**src/rtl/seq_arith_32b_byteserial_add.sv**
```systemverilog
// Byte-serial W-bit adder: one 8-bit slice plus a registered carry, iterated NBYTES times,
// with val/rdy handshakes on operand and result streams.
module seq_arith_32b_byteserial_add #(
  parameter int NBYTES = 4
) (
  input  logic                clk,
  input  logic                reset,
  input  logic                istream_val,
  output logic                istream_rdy,
  input  logic [8*NBYTES-1:0] istream_in0,
  input  logic [8*NBYTES-1:0] istream_in1,
  output logic                ostream_val,
  input  logic                ostream_rdy,
  output logic [8*NBYTES-1:0] ostream_sum,
  output logic                ostream_cout,
  output logic                ostream_ovf
);
  localparam int W  = 8 * NBYTES;
  localparam int CW = (NBYTES > 1) ? $clog2(NBYTES) : 1;

  typedef enum logic [1:0] {IDLE, CALC, DONE} state_t;

  state_t         state_reg;
  logic [CW-1:0]  cnt_reg;
  logic           carry_reg;
  logic [W-1:0]   a_reg;
  logic [W-1:0]   b_reg;
  logic [W-1:0]   sum_reg;
  logic           cout_reg;
  logic           ovf_reg;
  logic           rdy_reg;
  logic           val_reg;

  logic [7:0]     a_bytes [NBYTES];
  logic [7:0]     b_bytes [NBYTES];
  logic [7:0]     a_byte;
  logic [7:0]     b_byte;
  logic [8:0]     slice_sum;
  logic           last_byte;

  genvar gi;
  generate
    for (gi = 0; gi < NBYTES; gi++) begin : g_bytes
      assign a_bytes[gi] = a_reg[8*gi +: 8];
      assign b_bytes[gi] = b_reg[8*gi +: 8];
    end
  endgenerate

  assign a_byte    = a_bytes[cnt_reg];
  assign b_byte    = b_bytes[cnt_reg];
  assign slice_sum = {1'b0, a_byte} + {1'b0, b_byte} + {8'd0, carry_reg};
  assign last_byte = (cnt_reg == CW'(NBYTES - 1));

  always_ff @(posedge clk) begin
    if (reset) begin
      state_reg <= IDLE;
      cnt_reg   <= '0;
      carry_reg <= 1'b0;
      sum_reg   <= '0;
      cout_reg  <= 1'b0;
      ovf_reg   <= 1'b0;
      rdy_reg   <= 1'b1;
      val_reg   <= 1'b0;
    end else begin
      case (state_reg)
        IDLE: begin
          if (istream_val && rdy_reg) begin
            a_reg     <= istream_in0;
            b_reg     <= istream_in1;
            carry_reg <= 1'b0;
            cnt_reg   <= '0;
            rdy_reg   <= 1'b0;
            state_reg <= CALC;
          end
        end
        CALC: begin
          for (int i = 0; i < NBYTES; i++) begin
            if (cnt_reg == CW'(i)) sum_reg[8*i +: 8] <= slice_sum[7:0];
          end
          carry_reg <= slice_sum[8];
          cnt_reg   <= cnt_reg + 1'b1;
          if (last_byte) begin
            cout_reg  <= slice_sum[8];
            // Signed overflow: like-signed operands produced a result of the other sign.
            ovf_reg   <= (a_reg[W-1] == b_reg[W-1]) && (slice_sum[7] != a_reg[W-1]);
            val_reg   <= 1'b1;
            state_reg <= DONE;
          end
        end
        DONE: begin
          if (ostream_rdy) begin
            val_reg   <= 1'b0;
            rdy_reg   <= 1'b1;
            state_reg <= IDLE;
          end
        end
        default: begin
          rdy_reg   <= 1'b1;
          val_reg   <= 1'b0;
          state_reg <= IDLE;
        end
      endcase
    end
  end

  // Handshake flags are masked so nothing is advertised while reset is held.
  assign istream_rdy  = rdy_reg && !reset;
  assign ostream_val  = val_reg && !reset;
  assign ostream_sum  = sum_reg;
  assign ostream_cout = cout_reg;
  assign ostream_ovf  = ovf_reg;
endmodule

```
**config.mk**
```make
export PLATFORM = ihp-sg13g2
export DESIGN_NAME = seq_arith_32b_byteserial_add
export DESIGN_NICKNAME = d
export VERILOG_FILES = /design/src/rtl/seq_arith_32b_byteserial_add.sv
export SDC_FILE = /design/constraint.sdc
export NUM_CORES = 1
export LEC_CHECK = 0
export BUFFER_PORTS_ARGS = -buffer_cell sg13g2_buf_2
export CAP_MARGIN = 10
export CORE_AREA = 20 20 203 206
export CTS_CLUSTER_DIAMETER = 40
export DETAILED_ROUTE_END_ITERATION = 8
export DIE_AREA = 0 0 223 226
export GPL_ROUTABILITY_DRIVEN = 0
export PLACE_DENSITY_LB_ADDON = 0.15
export SLEW_MARGIN = 30
export SYNTH_ARGS = -nofsm -noshare
export SYNTH_HDL_FRONTEND = slang
export SYNTH_SLANG_ARGS = --single-unit
```
**constraint.sdc**
```tcl
create_clock -name clk -period 1.4 [get_ports clk]
set_input_delay 0.14 -clock clk [delete_from_list [all_inputs] [get_ports clk]]
set_output_delay 0.14 -clock clk [all_outputs]
set_load 0.02 [all_outputs]
```
==> results of run 1 <==
==> Yosys cell counts (all sizes together) (6+ instances only) <==
cell type | n | share of area [%]
nor2 | 24 | 1.8
nand2 | 44 | 3.2
a22oi | 7 | 0.77
nand3b | 6 | 0.77
mux4 | 16 | 6.2
dfrbpq | 105 | 52
nor3 | 32 | 2.9
a21oi | 43 | 4.0
mux2 | 64 | 12
xnor2 | 11 | 1.6
nand3 | 27 | 2.5
buf | 43 | 5.2
o21ai | 20 | 1.8
or3 | 9 | 1.2
==> repair_timing <==
| action | in CTS | in global routing |
|---|---|---|
| setup buffers | 21 | 44 |
| hold buffers | 4 | 17 |
| resized for setup | 23 | 26 |
| endpoints found under the setup margin | 29 | 61 |
| hold endpoints to repair | 4 | 17 |
| pin swaps | 20 | 19 |
==> stage by stage <==
step / area [um^2] / total power, mW / setup WS [ns]
after floorplan: 10660 / 6.177 / -0.1138
after global placement: 12180 / 6.987 / -0.2178
after detailed placement: 12180 / 7.025 / -0.2581
after CTS: 13300 / 9.893 / -0.2022
after global routing: 13760 / 10.41 / -0.3386
final: 13760 / 9.936 / -0.2103
==> power breakdown <==
part	switching (mW)	internal, mW
combinational	1.23	1.21
clock	0.897	1.73
sequential	0.186	4.68
==> path summary, 6_finish.rpt <==
path	end	slack, ns
setup / recovery	ostream_ovf$_SDFFE_PP0P_	-0.21
hold / removal	b_reg[8]$_DFFE_PP_	0.03
setup reg to reg	ostream_ovf$_SDFFE_PP0P_	-0.21
hold reg to reg	val_reg$_SDFFE_PP0P_	0.29
==> kinds of logic after synthesis <==
| family | Yosys count | synth area share, % |
|---|---|---|
| compound gates | 75 | 7.320 |
| mux | 80 | 17.96 |
| flops | 105 | 52.16 |
| xor+xnor | 11 | 1.619 |
| simple gates | 170 | 15.35 |
| buf+inv | 48 | 5.520 |
| other cells | 1 | 0.07360 |
==> routing by layer <==
layer	GRT usage, %	part of all wire [%]	vias up
Metal5	0	0	-
Metal1	-	-	2488
Metal3	10.18	47	73
Metal4	0.1034	2.1	0
Metal2	13.73	51	1970
==> worst max-delay path: cells and delay by family (launching register included) <==
kind	cells	cell delay, ns
mux	1	0.31
flops	1	0.22
compound gates	3	0.41
buf+inv	2	0.25
simple gates	3	0.30
==> layout make-up <==
type | instances | area share, %
sequential | 105 | 37.40
multi-input combinational | 336 | 31.54
timing repair buffer | 289 | 19.60
tie | 105 | 5.537
clock buffer | 17 | 5.445
clock inverter | 7 | 0.2769
inverter | 5 | 0.1978
==> summary.md, run 1 <==
| Metric | Value |
|---|---|
| Initial core utilization | `29.80%` |
| Run status | `complete, but fails checks` |
| Fin crit period | `1.610 ns` |
| CTS sink count | `105` |
| Main synth FF type | `dfrbpq_1` |
| Period Utilization, post-route | `115.0%` |
| Worst VDD drop | `10,590 uV` |
| CORE AREA | `0.03309 mm^2` |
| Hold_ws | `0.03248 ns` |
| Final Hold Fails | `0` |
| FP Rows | `48` |
| Via/cell ratio | `5.244` |
| Worst rel slew slack | `91.39%` |
| CP Capture Type | `register` |
| Metal3 wire length | `10,440 um` |
| RSZ-0062 raised after global routing | `true` |
| PortBufs | `103` |
| Global router's overall resource usage | `5.925%` |
| Yosys reg bits | `105` |
| Crit path launch type | `register` |
| Metal4 wire len | `470 um` |
| Die Height | `226 um` |
| Area of the multi-input gates | `0.004340 mm^2` |
| Most frequent cells in the layout | `134 x buf_2, 121 x buf_1, 105 x tiehi` |
| Final slew viol count | `0` |
| Die X | `223 um` |
| TritonRoute pass-1 iters | `4` |
| Vias | `4,531` |
| Setup CP Type | `reg2reg` |
| Post-Syn Area | `0.009861 mm^2` |
| Mean area per synthesized cell | `20.13 um^2` |
| Ys Warns | `1` |
| Reg2reg start | `cnt_reg[1]$_SDFFE_PP0P_` |
| Post-DRT Antenna Nets | `0` |
| Global-route wire length before repair | `33,030 um` |
| Hold path start | `istream_in1[8]` |
| Area Growth Syn to Fin | `39.56%` |
| Cell Count, Final, Fillers Out | `864` |
| H-tree levels | `4` |
| Top Ports | `104` |
| Crit-path slowest cell | `mux4_1` |
| Metal2 Wirelength | `11,250 um` |
| Die area | `0.05040 mm^2` |
| Diode count | `0` |
| Commonest non-fill, non-tap cell in the layout | `buf_2` |
| Leak | `1294 nW` |
| Final setup viols | `31` |
| Worst path required time | `1.60 ns` |
| Hold Path Depth | `2` |
| Clock Pin Slew Worst Setup and Hold Paths | `0.03 ns` |
| Largest net degree at the start of global routing | `17` |
| Share of cells above drive strength 1 | `23.61%` |
| Least-Margin Pin Slew | `0.2158 ns` |
| Reg area | `0.005147 mm^2` |
| Placed insts | `792` |
| Crit-path max FO | `5` |
| Fillers | `2,033` |
| CP cell instances | `buf_8 > mux4_1 > nand2_1 > nand3_1 > a21o_1 > a221oi_1 > buf_2 > o21ai_1 > and3_1` |
| Vias in the first global route | `4,823` |
| Avg WL per Cell | `25.65 um` |
| TritonCTS clock tree | `done` |
| Max-fanout violation count | `1` |
| Nets | `927` |
| Timing-limited maximum frequency | `621.0 MHz` |
| Worst R2R Path Depth | `9` |
| Final setup margin | `-0.2103 ns` |
| WL final | `22,160 um` |
| Syn Inst Count | `490` |
| Final Util | `41.58%` |
| Maximum buffer depth of the clock tree | `2` |
| Post-synthesis sequential area ratio | `52.16%` |
| DP HPWL | `17,600 um` |
| Cell Pwr Density | `722.0 mW/mm^2` |
| CTS buffer count | `17` |
| Clk Latency, worst-skew pair | `0.31 ns` |
| Clock tree root buffer cell | `buf_8` |
| Synth cell types | `32` |
| Worst EP arrival | `1.81 ns` |
| Overflow after GRT | `0` |
| Iter 0 DRT Violations | `175` |
| DRC viols | `0` |
| Setup TNS | `-4.746 ns` |
| Tap cells | `0` |
| Critical Path Start | `cnt_reg[1]$_SDFFE_PP0P_` |
| Initial antenna violation count | `0` |
| Max-Cap Viols | `0` |
| Failing checks | `fanout limit, setup timing` |
| Clock Skew | `0.01599 ns` |
| Hold Crit Class | `in2reg` |
| Max incr delay on CP | `0.31 ns` |
Power figures use the tool's default switching activity.
==> run 2: changes to the inputs <==
Settings changed: ABC_AREA set to 1, CORE_AREA 20 20 203 206 to 20 20 192 195, DIE_AREA 0 0 223 226 to 0 0 212 215.
==> summary.md, run 2 <==
| Metric | Value |
|---|---|
| Run status | `complete, but fails checks` |
| Failing checks | `fanout limit, setup timing` |
| H-tree levels | `4` |
| Worst EP arrival | `1.95 ns` |
| Cell Pwr Density | `798.6 mW/mm^2` |
| Hold_ws | `0.02780 ns` |
| Final Hold Fails | `0` |
| Clock Skew | `0.005212 ns` |
| Worst VDD drop | `9902 uV` |
| Yosys reg bits | `105` |
| Maximum buffer depth of the clock tree | `2` |
| Crit path launch type | `register` |
| Fin crit period | `1.766 ns` |
| Mean area per synthesized cell | `19.48 um^2` |
| Worst path required time | `1.59 ns` |
| Top cells by count, synth | `105 x dfrbpq_1, 60 x mux2_1, 60 x nand2_1` |
| Timing-limited maximum frequency | `566.3 MHz` |
| Leak | `1127 nW` |
| Initial antenna violation count | `0` |
| Vias | `3,823` |
| Area Growth Syn to Fin | `40.88%` |
| DP HPWL | `15,450 um` |
| Top post-synthesis cells by area | `dfrbpq_1 59%, mux2_1 12%, nand2_1 5.0%` |
| TritonRoute pass-1 iters | `4` |
| Iter 0 DRT Violations | `100` |
| Final setup margin | `-0.3657 ns` |
| Clock Pin Slew Worst Setup and Hold Paths | `0.03 ns` |
| Crit-path max FO | `6` |
| Nets | `846` |
| Tap cells | `0` |
| Avg WL per Cell | `24.26 um` |
| Overflow after GRT | `0` |
| Metal4 wire len | `101 um` |
| Diode count | `0` |
| Main synth FF type | `dfrbpq_1` |
| Hold Path Depth | `3` |
| Die area | `0.04558 mm^2` |
| Initial core utilization | `29.85%` |
| Least-Margin Pin Slew | `0.2421 ns` |
| CTS sink count | `105` |
| Final slew viol count | `0` |
| Synth top area share | `58.96%` |
| WL final | `19,000 um` |
| Overall power | `9.817 mW` |
| Vias in the first global route | `4,353` |
| Clk Latency, worst-skew pair | `0.30 ns` |
| RSZ-0062 raised after global routing | `true` |
| CORE AREA | `0.02923 mm^2` |
| Post-DRT Antenna Nets | `0` |
| Die Height | `215 um` |
| CP Capture Type | `register` |
| Max-Cap Viols | `0` |
| PortBufs | `103` |
| Area leader, netlist | `dfrbpq_1` |
| Clock tree root buffer cell | `buf_8` |
| Setup CP Type | `reg2reg` |
| Final setup viols | `23` |
| Post-Syn Area | `0.008725 mm^2` |
| CTS buffer count | `17` |
| Global-route wire length before repair | `29,140 um` |
| Worst rel slew slack | `90.35%` |
| TritonCTS clock tree | `done` |
| Post-synthesis sequential area ratio | `58.96%` |
| Pre-CTS setup slack | `-0.4046 ns` |
| Die X | `212 um` |
| Worst R2R Path Depth | `22` |
| Max-fanout violation count | `1` |
| FP Rows | `45` |
| Metal2 Wirelength | `10,010 um` |
| Via/cell ratio | `4.883` |
| Top Ports | `104` |
| Most frequent cells in the layout | `119 x buf_2, 105 x tiehi, 103 x dfrbpq_1` |
| Ys Warns | `1` |
| Period Utilization, post-route | `126.1%` |
| Cell with the most instances after synthesis | `dfrbpq_1` |
| DRC viols | `0` |
| Hold Crit Class | `in2reg` |
| Share of cells above drive strength 1 | `27.08%` |
| Global router's overall resource usage | `5.785%` |
| Synth cell types | `23` |
| Syn Inst Count | `448` |
| Metal3 wire length | `8886 um` |
| Largest net degree at the start of global routing | `17` |
| Commonest non-fill, non-tap cell in the layout | `buf_2` |
[run 2: changes by cell type in the layout (fill, tap and decap cells not counted), moves of 15 or more]
cell / delta
buf_1: -25
nor3_1: -22
dlygate4sd3_1: -19
o21ai_1: +18
nand2_1: +17
mux4_1: -16
buf_2: -15
inv_1: +15
[run 2: metrics by stage]
stage	cell area (um^2)	utilization (%)	cells	TNS, ns
3_3_place_gp	11180	38.24	749	-6.797
5_1_grt	12290	42.05	783	-9.670
3_5_place_dp	11180	38.24	749	-8.248
6_report	12290	42.05	783	-5.797
4_1_cts	12200	41.75	781	-5.660
2_1_floorplan	9502	-	552	-1.251
[run 2: worst paths after layout]
check                     startpoint                  endpoint  slack (ns)
max          cnt_reg[1]$_SDFFE_PP0P_  ostream_ovf$_SDFFE_PP0P_       -0.37
min                   istream_in0[9]        a_reg[9]$_DFFE_PP_        0.03
max reg2reg  cnt_reg[1]$_SDFFE_PP0P_  ostream_ovf$_SDFFE_PP0P_       -0.37
min reg2reg     val_reg$_SDFFE_PP0P_      val_reg$_SDFFE_PP0P_        0.30
[run 2: timing repair]
action	CTS	global route
setup endpoints to repair	27	31
pin swaps	10	11
resized for setup	25	14
hold buffers	2	0
hold endpoints to repair	2	0
setup buffers	8	3
[run 2: where the power goes]
part / switching (mW) / internal [mW]
combinational: 1.09 / 1.12
sequential: 0.215 / 4.79
clock: 0.882 / 1.73
[run 2: logic make-up after synthesis]
group,after synthesis,synth area share [%]
simple gates,126,11.94
flops,105,58.96
compound gates,98,10.62
mux,60,12.48
buf+inv,45,3.764
xor+xnor,13,2.163
other cells,1,0.08318
[run 2: layout make-up]
cell class	instances	area, um^2
fillers	1823	16940
flip-flops and latches	105	5147
multi-input cells	297	3426
repair buffers	230	2043
tie cells	105	762.0
clock buffers	17	749.3
inverters	22	127.0
clock inverters	7	38.10
[run 2: routing by layer]
| metal | part of all wire (%) | GRT usage [%] |
|---|---|---|
| Metal5 | 0 | 0 |
| Metal4 | 0.53 | 0 |
| Metal3 | 47 | 9.752 |
| Metal2 | 53 | 13.85 |
[run 2: worst max-delay path, stage by stage (launching register included)]
cell      delay (ns)
dfrbpq_2        0.20
buf_2           0.08
nor2_2          0.14
nand2_2         0.07
nand2_1         0.06
nor2_2          0.06
nor2_2          0.07
a21oi_2         0.04
o21ai_1         0.15
nand2_1         0.09
nand2_2         0.06
nand2_2         0.05
nand2_2         0.04
nand2_2         0.04
nand2_2         0.04
nand2_2         0.05
nand2_2         0.04
nand2_2         0.06
nand2_2         0.05
nand2_2         0.07
nand3_1         0.05
nor2b_2         0.11
nor2b_2         0.03
==> run 3: changes to the inputs <==
Settings changed: CORE_AREA 20 20 192 195 to 18 18 190 193, DIE_AREA 0 0 212 215 to 0 0 208 211.
==> summary.md, run 3 (same netlist as run 2, synthesis figures left out) <==
| Metric | Value |
|---|---|
| Run status | `complete, but fails checks` |
| Failing checks | `fanout limit, setup timing` |
| Final Hold Fails | `0` |
| Commonest non-fill, non-tap cell in the layout | `buf_2` |
| FP Rows | `46` |
| Iter 0 DRT Violations | `110` |
| Die X | `208 um` |
| Clock Pin Slew Worst Setup and Hold Paths | `0.03 ns` |
| Global router's overall resource usage | `6.054%` |
| Via/cell ratio | `4.916` |
| Hold Path Depth | `2` |
| Crit-path max FO | `5` |
| Cell Pwr Density | `768.1 mW/mm^2` |
| Die area | `0.04389 mm^2` |
| DRC viols | `0` |
| Reg-to-reg endpoint | `ostream_ovf$_SDFFE_PP0P_` |
| Clk Latency, worst-skew pair | `0.30 ns` |
| Vias in the first global route | `4,442` |
| Share of cells above drive strength 1 | `25.06%` |
| Max-fanout violation count | `1` |
| Die Height | `211 um` |
| Maximum buffer depth of the clock tree | `2` |
| Worst rel slew slack | `85.39%` |
| TritonCTS clock tree | `done` |
| Reg area | `0.005147 mm^2` |
| Net Sw Frac | `21.83%` |
| CP Capture Type | `register` |
| Least-Margin Pin Slew | `0.3664 ns` |
| Worst EP arrival | `1.89 ns` |
| Post-DRT Antenna Nets | `0` |
| Area Growth Syn to Fin | `43.67%` |
| CTS buffer count | `17` |
| Leak | `1157 nW` |
| Tap cells | `0` |
| Worst R2R Path Depth | `21` |
| Fillers | `1,860` |
| WL final | `18,840 um` |
| Worst Hold End | `b_reg[2]$_DFFE_PP_` |
| Top Ports | `104` |
| Fin crit period | `1.703 ns` |
| Max-Cap Viols | `0` |
| DP HPWL | `14,970 um` |
| TritonRoute pass-1 iters | `4` |
| Final slew viol count | `0` |
| Reg2reg start | `cnt_reg[1]$_SDFFE_PP0P_` |
| Global-route wire length before repair | `29,480 um` |
| Sequential share of power | `51.8%` |
| Overflow after GRT | `0` |
| Setup CP Type | `reg2reg` |
| Setup TNS | `-4.709 ns` |
| Period Utilization, post-route | `121.7%` |
| H-tree levels | `4` |
| Initial antenna violation count | `0` |
| Diode count | `0` |
| Clock Skew | `0.002793 ns` |
| Crit path launch type | `register` |
| Vias | `3,903` |
| Clock tree root buffer cell | `buf_8` |
| Initial core utilization | `29.28%` |
| Gate power share | `21.0%` |
| Worst path required time | `1.59 ns` |
| CTS sink count | `105` |
| Largest net degree at the start of global routing | `17` |
| Final setup margin | `-0.3034 ns` |
| Most frequent cells in the layout | `115 x buf_2, 105 x tiehi, 103 x dfrbpq_1` |
| FF-to-FF setup slack | `-0.30 ns` |
| Hold_ws | `0.02832 ns` |
| Nets | `857` |
| Avg WL per Cell | `23.72 um` |
| Final setup viols | `23` |
| Clk network pwr share | `27.2%` |
| Area of the multi-input gates | `0.003351 mm^2` |
| CORE AREA | `0.02980 mm^2` |
| Hold Crit Class | `in2reg` |
| Hold path start | `istream_in1[2]` |
| RSZ-0062 raised after global routing | `true` |
| Timing-limited maximum frequency | `587.1 MHz` |
| Net switching power | `2.102 mW` |
| Worst VDD drop | `13,260 uV` |
| Cell internal pwr | `7.526 mW` |
| PortBufs | `103` |
==> run 3: stage by stage <==
step	setup slack (ns)	power [mW]	util [%]	area, um^2	cells
final	-0.3034	9.629	42.07	12540	794
after global routing	-0.4600	10.11	42.07	12540	794
after CTS	-0.3108	9.731	41.55	12380	792
after detailed placement	-0.4316	6.826	37.29	11110	738
after global placement	-0.4072	6.796	37.29	11110	738
after floorplan	-0.1863	6.061	-	9502	552
==> run 3: what timing repair did <==
item                       in CTS  in global routing
hold buffers                    6                 10
pin swaps                      16                  8
resized for setup              33                 11
setup buffers                  28                  7
hold endpoints to repair        6                 10
setup endpoints to repair      27                 35
==> run 3: how the worst max path moves through the flow <==
stage                                       start                       end  slack (ns)  depth (start not counted)
after floorplan           cnt_reg[0]$_SDFFE_PP0P_  ostream_ovf$_SDFFE_PP0P_       -0.19                         22
after global placement    cnt_reg[1]$_SDFFE_PP0P_  ostream_ovf$_SDFFE_PP0P_       -0.41                         18
after detailed placement  cnt_reg[1]$_SDFFE_PP0P_    carry_reg$_SDFFE_PP0P_       -0.43                         18
after CTS                 cnt_reg[1]$_SDFFE_PP0P_  ostream_ovf$_SDFFE_PP0P_       -0.31                         20
after global routing      cnt_reg[1]$_SDFFE_PP0P_  ostream_ovf$_SDFFE_PP0P_       -0.46                         21
final                     cnt_reg[1]$_SDFFE_PP0P_  ostream_ovf$_SDFFE_PP0P_       -0.30                         21
==> run 3: power by group through the flow <==
stage	sequential [mW]	clock [mW]	combinational, mW
floorplan	4.97	0	1.09
global placement	5.03	0	1.76
detailed placement	5.04	0	1.79
CTS	5.01	2.69	2.03
global route	5.04	2.80	2.26
finish	4.99	2.62	2.02
==> run 3: cell type report <==
type | count | area share [%]
sequential | 105 | 41.06
multi-input combinational | 297 | 26.73
clock inverter | 7 | 0.3040
clock buffer | 17 | 5.978
timing repair buffer | 241 | 18.80
inverter | 22 | 1.042
tie | 105 | 6.079
==> run 3: worst max-delay path, stage by stage, from the launching register on <==
cell and delay (ns):
dfrbpq_2 0.21, buf_2 0.09, nand2_2 0.07, inv_4 0.07
buf_1 0.08, nand2_1 0.05, nand3_1 0.06, xor2_1 0.17
nand2_1 0.09, nand2_2 0.05, nand2_2 0.05, nand2_2 0.04
nand2_2 0.05, nand2_2 0.04, nand2_2 0.05, nand2_2 0.04
nand2_2 0.06, nand2_2 0.05, nand2_2 0.07, nand3_1 0.05
nor2b_2 0.11, nor2b_2 0.03
==> run 3: per-layer routing <==
metal / global-route usage, % / wire, um / up-vias
Metal1: - / - / 2202
Metal4: 0 / 146 / 0
Metal2: 14.02 / 9745 / 1678
Metal5: 0 / 0 / -
Metal3: 10.48 / 8943 / 23
